File: config.mk
export PLATFORM = ihp-sg13g2
export DESIGN_NAME = sr_latch_monitor
export DESIGN_NICKNAME = d
export VERILOG_FILES = /design/src/rtl/sr_mon_pkg.sv /design/src/rtl/sat_counter.sv /design/src/rtl/sr_latch_monitor.sv
export SDC_FILE = /design/constraint.sdc
export NUM_CORES = 1
export LEC_CHECK = 0
export ABC_AREA = 1
export BUFFER_PORTS_ARGS = -buffer_cell sg13g2_buf_2
export CAP_MARGIN = 20
export CORE_MARGIN = 30
export CORE_UTILIZATION = 45
export CTS_CLUSTER_DIAMETER = 40
export DETAILED_ROUTE_END_ITERATION = 16
export HOLD_SLACK_MARGIN = 0.08
export PLACE_DENSITY = 0.67
export SLEW_MARGIN = 30
export SYNTH_ARGS = -nofsm -noshare
export SYNTH_HDL_FRONTEND = slang
export SYNTH_SLANG_ARGS = --single-unit
export TNS_END_PERCENT = 10
File: constraint.sdc
create_clock -name clk -period 1.65 [get_ports clk]
set_input_delay 0.2475 -clock clk [delete_from_list [all_inputs] [get_ports clk]]
set_output_delay 0.2475 -clock clk [all_outputs]
set_load 0.02 [all_outputs]
File: src/rtl/sr_mon_pkg.sv
// Shared types and constants for the SR latch monitor.
//   mon_state_e : monitor FSM state encoding (visible on mon_state)
//   SR_*        : {S,R} input codes
package sr_mon_pkg;

  typedef enum logic [1:0] {
    UNKNOWN  = 2'd0,
    SETTLING = 2'd1,
    STABLE   = 2'd2,
    FORBID   = 2'd3
  } mon_state_e;

  localparam logic [1:0] SR_HOLD = 2'b00;
  localparam logic [1:0] SR_RST  = 2'b01;
  localparam logic [1:0] SR_SET  = 2'b10;
  localparam logic [1:0] SR_FORB = 2'b11;

endpackage

File: src/rtl/sat_counter.sv
// Saturating up-counter: sticks at all-ones instead of wrapping.
//   clk : clock
//   clr : synchronous clear (highest priority)
//   inc : count enable
//   q   : count value
module sat_counter #(
  parameter int W = 8
) (
  input  logic         clk,
  input  logic         clr,
  input  logic         inc,
  output logic [W-1:0] q
);

  always_ff @(posedge clk) begin
    if (clr)                  q <= '0;
    else if (inc && q != '1)  q <= q + 1'b1;
  end

endmodule

File: src/rtl/sr_latch_monitor.sv
// Cycle-accurate checker for an active-high NOR SR latch. Tracks the latch
// with a reference model, waits SETTLE_CYC cycles after every S/R change,
// then checks Q/NQ against the model and counts events.
//   clk, rst        : clock, synchronous active-high reset
//   chk_en          : enables error pulses, err_cnt and err_sticky
//   s_in, r_in      : latch stimulus (same nets driving the latch)
//   q_in, nq_in     : latch response
//   exp_q/exp_valid : model output and whether it is defined
//   mon_state       : FSM state code
//   err_*           : registered one-cycle error pulses, sticky error flag
//   *_cnt           : saturating event counters
module sr_latch_monitor
  import sr_mon_pkg::*;
#(
  parameter int SETTLE_CYC = 2,
  parameter int CNT_W      = 8
) (
  input  logic             clk,
  input  logic             rst,
  input  logic             chk_en,
  input  logic             s_in,
  input  logic             r_in,
  input  logic             q_in,
  input  logic             nq_in,
  output logic             exp_q,
  output logic             exp_valid,
  output logic [1:0]       mon_state,
  output logic             err_forbidden,
  output logic             err_mismatch,
  output logic             err_compl,
  output logic             err_sticky,
  output logic [CNT_W-1:0] set_cnt,
  output logic [CNT_W-1:0] reset_cnt,
  output logic [CNT_W-1:0] forb_cnt,
  output logic [CNT_W-1:0] err_cnt
);

  localparam logic [3:0] SETTLE_LD = 4'(SETTLE_CYC);

  mon_state_e state, state_d;
  logic [3:0] settle_cnt, settle_d;
  logic [1:0] prev_sr, prev_d, sr;
  logic       exp_q_d, exp_valid_d;
  logic       forb_hit, mism_hit, compl_hit;
  logic       inc_set, inc_rst, inc_forb, err_any;

  assign sr        = {s_in, r_in};
  assign mon_state = state;
  assign err_any   = chk_en & (forb_hit | mism_hit | compl_hit);

  always_comb begin
    state_d     = state;
    settle_d    = settle_cnt;
    prev_d      = prev_sr;
    exp_q_d     = exp_q;
    exp_valid_d = exp_valid;
    forb_hit    = 1'b0;
    mism_hit    = 1'b0;
    compl_hit   = 1'b0;
    inc_set     = 1'b0;
    inc_rst     = 1'b0;
    inc_forb    = 1'b0;

    if (sr != prev_sr) begin
      // Any change (also mid-settle) restarts the settle window. The edge
      // carrying the change is never checked: the latch cannot have
      // responded to inputs it is only now seeing.
      prev_d   = sr;
      settle_d = SETTLE_LD;
      state_d  = SETTLING;
      case (sr)
        SR_SET: begin exp_q_d = 1'b1; exp_valid_d = 1'b1; inc_set = 1'b1; end
        SR_RST: begin exp_q_d = 1'b0; exp_valid_d = 1'b1; inc_rst = 1'b1; end
        SR_FORB: begin inc_forb = 1'b1; forb_hit = 1'b1; end
        default: begin
          // Releasing both inputs together is a race in a real latch.
          if (prev_sr == SR_FORB) exp_valid_d = 1'b0;
        end
      endcase
    end else begin
      case (state)
        SETTLING: begin
          if (settle_cnt <= 4'd1) begin
            settle_d = 4'd0;
            if (sr == SR_FORB)  state_d = FORBID;
            else if (exp_valid) state_d = STABLE;
            else                state_d = UNKNOWN;
          end else begin
            settle_d = settle_cnt - 4'd1;
          end
        end
        STABLE:  mism_hit  = (q_in != exp_q) | (nq_in == exp_q);
        FORBID:  mism_hit  = q_in | nq_in;   // NOR latch drives both low
        UNKNOWN: compl_hit = (q_in == nq_in);
        default: ;
      endcase
    end
  end

  always_ff @(posedge clk) begin
    if (rst) begin
      state         <= UNKNOWN;
      settle_cnt    <= 4'd0;
      prev_sr       <= SR_HOLD;
      exp_q         <= 1'b0;
      exp_valid     <= 1'b0;
      err_forbidden <= 1'b0;
      err_mismatch  <= 1'b0;
      err_compl     <= 1'b0;
      err_sticky    <= 1'b0;
    end else begin
      state         <= state_d;
      settle_cnt    <= settle_d;
      prev_sr       <= prev_d;
      exp_q         <= exp_q_d;
      exp_valid     <= exp_valid_d;
      err_forbidden <= chk_en & forb_hit;
      err_mismatch  <= chk_en & mism_hit;
      err_compl     <= chk_en & compl_hit;
      if (err_any) err_sticky <= 1'b1;
    end
  end

  sat_counter #(.W(CNT_W)) u_set_cnt  (.clk(clk), .clr(rst), .inc(inc_set),  .q(set_cnt));
  sat_counter #(.W(CNT_W)) u_rst_cnt  (.clk(clk), .clr(rst), .inc(inc_rst),  .q(reset_cnt));
  sat_counter #(.W(CNT_W)) u_forb_cnt (.clk(clk), .clr(rst), .inc(inc_forb), .q(forb_cnt));
  sat_counter #(.W(CNT_W)) u_err_cnt  (.clk(clk), .clr(rst), .inc(err_any),  .q(err_cnt));

endmodule

==> out/metrics.yaml, run 1 <==
status: "completed"
ir_worst_vdd_v: 0.00456
clkTransAtPathRegs_ns: 0.05
critPathCaptureType: "flip-flop"
synth_warnings: 1
netlist.area_leader.share_pct: 49.9
tns_ns: 0
die_w_microns: 160
cts_root_buffer: "buf_4"
final_nets: 406
slew_violations: 0
start_kind: "flip-flop"
cp_data_required_time_ns: 1.76
drcViolationCount: 0
min_from: "chk_en"
worstSetupStartpoint: "u_err_cnt.q[0]"
ff2ff_path_depth: 9
cts_resized: 0
syn_to_final_growth_pct: 19.5
whs_path_depth: 3
die_y_microns: 160
maxSlewHeadroom_pct: 92.1
finalSetupViolations: 0
min_path_type: "in -> reg"
final_common_cell: "nand2_1"
grt-ovfl-total: 0
rsz0062_at_grt: "false"
io_buffers: 46
num_vias: 2059
design.core.area_sq_mm: 0.00981
die-area_sq_mm: 0.0257
hpwlAfterDp_microns: 6690
cp_max_fo: 6
period_minus_slack_ns: 1.27
diodes: 0
syn-cell-area_sq_mm: 0.00452
crit_type: "reg -> reg"
cp.arrival_ns: 1.38
grt_pass1_vias: 2135
yosysTopAreaCell: "dfrbpq_1"
start_util_pct: 46.1
cts_buffers: 9
hold_violations: 0
fillers: 563
finalClockSkew_ns: 0.00829
pin_count: 47
synth_area_leaders: "dfrbpq_1 (50%), nand2_1 (7.7%), nand3_1 (6.8%), a21oi_1 (5.6%), xnor2_1 (4.8%)"
tightest_slew_ns: 0.197
clockBufferDepth: 2
register_area_sq_mm: 0.00225
track_usage_pct: 4.61
wl_per_cell_microns: 20.9
multi_input_area_sq_mm: 0.00205
drv_fanout: 0
drive_gt1_share_pct: 21.6
cts_tree: "built"
ys_types: 27
post-route-period-util_pct: 77.1
totalWireLength_microns: 8340
grt_start_max_net_pins: 9
p_total_uw: 2200
cts_setup_buffers: 0
dr.first_iter.drc_count: 137
gp_congestion: 0.493
syn_avg_cell_area_sq_um: 15.3
ys_ff_latch: 46
drt-vias-per-instance: 5.16
antenna_found_initial: 0
powerDensity_mw_per_mm2: 407
max_freq_ghz: 0.786
ant_nets: 0
rr_startpoint: "u_err_cnt.q[0]"
drt_pass1_iterations: 4
cts_max_level: 3
clkLatencyLatePin_ns: 0.24
leakage_uw: 0.293
seq_area_frac_synth_pct: 49.9
cap_violations: 0
num_rows: 26
cts_sinks: 46
netlist_instances: 295
num_tap_cells: 0
cts_hold_buf: 0
grt_first_pass_wirelength_microns: 13300
final_cell_mix: "nand2_1 (48), dfrbpq_1 (46), tiehi (46), buf_2 (46), nand3_1 (34)"
==> routing by layer <==
| metal | GRT usage [%] | share of wire [%] | wire [microns] |
|---|---|---|---|
| Metal2 | 12.2 | 55 | 4600 |
| Metal3 | 6.86 | 43 | 3590 |
| Metal4 | 0 | 1.8 | 152 |
| Metal5 | 0 | 0 | 0 |
==> cell families (layout without fill, tap and decap cells) <==
| group | Yosys count | after routing | synth area share [%] |
|---|---|---|---|
| other | 1 | 46 | 0.161 |
| XOR/XNOR | 21 | 21 | 6.74 |
| buffers and inverters | 32 | 91 | 4.62 |
| flip-flops | 46 | 46 | 49.9 |
| AND/OR/NAND/NOR | 152 | 152 | 29.2 |
| AO/OA/AOI/OAI | 43 | 43 | 9.39 |
==> where the power goes <==
group / switching [uW] / internal [uW]
Combinational: 117 / 61.6
Clock: 247 / 204
Sequential: 24.1 / 1540
Total: 388 / 1810
==> cell type report <==
| class | instances | share of cell area, % |
|---|---|---|
| Sequential cell | 46 | 41.7 |
| Multi-Input combinational cell | 216 | 38.0 |
| Timing Repair Buffer | 55 | 8.94 |
| Tie cell | 46 | 6.18 |
| Inverter | 25 | 2.55 |
| Clock buffer | 9 | 2.42 |
| Clock inverter | 2 | 0.202 |
==> critical path, cell delays in order, from the launching register on <==
cell and delay, ns:
dfrbpq_1 0.25, nand2_2 0.09, nor2b_2 0.08, nand4_1 0.16
nor2b_2 0.11, nand2_2 0.09, buf_1 0.15, nand2_2 0.09
nand2_1 0.07, a21oi_2 0.06
==> synth_stat cells <==
master	count
xor2_1	6
nand3_1	34
inv_1	24
nor2b_2	6
buf_8	1
nand2_2	12
buf_2	2
a21o_1	2
inv_2	1
and2_1	1
o21ai_1	8
nand4_1	1
buf_1	4
nor2_2	2
a21oi_1	28
nor2_1	29
dfrbpq_1	46
nand2b_1	4
or2_1	1
a21oi_2	5
nor2b_1	3
nor3_2	3
nand2b_2	2
xnor2_1	15
tiehi	1
nand2_1	48
nor3_1	6
==> path summary, 6_finish.rpt <==
kind                     to  slack (ns)
max          u_err_cnt.q[4]        0.38
max reg2reg  u_err_cnt.q[4]        0.38
min reg2reg   settle_cnt[3]        0.29
min           err_forbidden        0.21
==> registers in the layout, indices dropped and copies added, names as in the netlist, 2 cells and up <==
| signal | flops |
|---|---|
| mon_state | 2 |
| prev_sr | 2 |
| settle_cnt | 4 |
| u_err_cnt.q | 8 |
| u_forb_cnt.q | 8 |
| u_rst_cnt.q | 8 |
| u_set_cnt.q | 8 |
==> through the flow <==
step / util, % / std cells / worst slack, ns / area [sq um] / hold WS, ns
after global placement: 53.6 / 388 / 0.318 / 5260 / 0.275
after detailed placement: 53.6 / 388 / 0.255 / 5260 / 0.280
final: 55.0 / 399 / 0.377 / 5400 / 0.211
after floorplan: - / 340 / 0.567 / 4850 / 0.262
after CTS: 55.0 / 399 / 0.373 / 5400 / 0.201
after global routing: 55.0 / 399 / 0.259 / 5400 / 0.194
Power figures use the tool's default switching activity.
==> inputs of run 2 (changes only) <==
ABC_AREA = 0   (was 1)
PLACE_DENSITY = 0.7   (was 0.67)
clock period = 1.1 ns   (was 1.65 ns; I/O delays follow)
==> out/metrics.yaml, run 2 <==
totalWireLength_microns: 8510
gp_congestion: 0.500
powerDensity_mw_per_mm2: 563
critPathCaptureType: "flip-flop"
ant_nets: 0
seq_area_frac_synth_pct: 50.2
start_util_pct: 45.9
hold_violations: 0
maxSlewHeadroom_pct: 90.8
synth_area_leaders: "dfrbpq_1 (50%), nor2_1 (6.0%), nor4_2 (3.9%), xnor2_1 (3.9%), a21oi_1 (3.8%)"
cp_data_required_time_ns: 1.21
ir_worst_vdd_v: 0.00631
syn_avg_cell_area_sq_um: 16.6
drv_fanout: 0
dr_wl_metal4_microns: 78
grt-ovfl-total: 0
antenna_found_initial: 0
grt_start_max_net_pins: 9
start_kind: "flip-flop"
wl_metal2_microns: 4830
wl_per_cell_microns: 20.1
cts_root_buffer: "buf_4"
netlist_instances: 270
hold_end: "err_forbidden"
cp_max_fo: 6
setup_ws_ns: 0.0110
placedCellCount: 404
rsz0062_at_grt: "true"
status: "completed"
syn_to_final_growth_pct: 29.8
cts_sinks: 46
drt-vias-per-instance: 4.95
ys_types: 33
post-route-period-util_pct: 99.0
ff2ff_path_depth: 7
rr_startpoint: "mon_state[0]"
clkTransAtPathRegs_ns: 0.05
ys_ff_latch: 46
netlist.area_leader.share_pct: 50.2
post-place-ws_ns: -0.0639
min_from: "chk_en"
instances_no_fill: 423
cp.arrival_ns: 1.20
min_path_type: "in -> reg"
cts_max_level: 3
pin_count: 47
drcViolationCount: 0
die-area_sq_mm: 0.0255
drt_pass1_iterations: 4
finalSetupViolations: 0
slew_violations: 0
metal3_length_microns: 3600
drive_gt1_share_pct: 22.9
die_w_microns: 160
track_usage_pct: 4.50
clockBufferDepth: 2
yosysTopAreaCell: "dfrbpq_1"
yosys-top-cells-count: "dfrbpq_1 (46), nor2_1 (37), inv_1 (23)"
final_cell_mix: "buf_2 (50), buf_1 (50), tiehi (46)"
cap_violations: 0
cts_tree: "built"
yosys_most_used_dff: "dfrbpq_1"
num_tap_cells: 0
die_y_microns: 160
finalClockSkew_ns: 0.00412
final_nets: 430
max_freq_ghz: 0.918
dr.first_iter.drc_count: 88
grt_first_pass_wirelength_microns: 13200
whs_path_depth: 3
diodes: 0
num_vias: 2093
period_minus_slack_ns: 1.09
yosysMostFrequentCell: "dfrbpq_1"
crit_type: "reg -> reg"
synth_warnings: 1
grt_pass1_vias: 2154
syn-cell-area_sq_mm: 0.00449
design.core.area_sq_mm: 0.00977
r2r-end: "u_err_cnt.q[1]"
r2r_slack_ns: 0.01
tightest_slew_ns: 0.231
io_buffers: 46
num_rows: 26
cts_buffers: 9
hpwlAfterDp_microns: 6770
clkLatencyLatePin_ns: 0.23
leakage_uw: 0.268
## run 2: timing repair
item                       4_1_cts  5_1_grt
gates resized for setup          2       17
setup buffers                    1        7
hold buffers                     0        0
pin swaps                        0       22
setup endpoints to repair        5       23
## run 2: final cells by class
cell class	instances	area, sq um
Timing Repair Buffer	105	907
Clock buffer	9	131
Inverter	23	127
Fill cell	547	3940
Multi-Input combinational cell	192	2040
Tie cell	46	334
Sequential cell	46	2270
Clock inverter	2	10.9
## run 2: how the worst max path moves through the flow
stage / startpoint / slack (ns) / depth (start not counted) / end
5_1_grt: mon_state[0] / -0.05 / 6 / u_err_cnt.q[1]
4_1_cts: exp_q / 0.0009 / 7 / u_err_cnt.q[1]
3_5_place_dp: nq_in / -0.06 / 8 / u_err_cnt.q[6]
2_1_floorplan: mon_state[0] / 0.02 / 6 / u_err_cnt.q[3]
6_report: mon_state[0] / 0.01 / 7 / u_err_cnt.q[1]
3_3_place_gp: nq_in / -0.04 / 8 / u_err_cnt.q[6]
## run 2: critical path, stage by stage, from the launching register on
cell and delay, ns:
dfrbpq_2 0.23, nor2_2 0.04, a22oi_1 0.10, a221oi_1 0.10
buf_4 0.12, buf_2 0.08, nor4_2 0.13, mux2_1 0.19
## run 2: logic make-up after synthesis
group	Yosys count	share of synthesized area, %
DFF	46	50.2
muxes	5	2.02
and+or+nand+nor	139	30.5
xor gates and xnor gates	14	4.53
AOI/OAI and AO/OA	34	7.40
buffers and inverters	31	5.14
other	1	0.162
## run 2: metrics by stage
stage                     area [sq um]  utilization (%)  setup TNS, ns  total power, uW  hold slack [ns]
final                             5820             59.6              0             3280            0.122
after global routing              5820             59.6         -0.303             3390            0.114
after CTS                         5690             58.3              0             3290            0.114
after detailed placement          5540             56.7         -0.328             2620            0.293
after global placement            5540             56.7         -0.119             2620            0.280
after floorplan                   4810                -              0             2520            0.259
## run 2: layer usage
| metal | GRT usage, % | part of all wire [%] |
|---|---|---|
| Metal2 | 11.5 | 57 |
| Metal3 | 7.01 | 42 |
| Metal4 | 0 | 0.92 |
| Metal5 | 0 | 0 |
## run 2: where the power goes
group          switching, uW  total (uW)  internal (uW)
registers               21.4        2330           2310
logic                    166         286            120
clock network            357         664            306
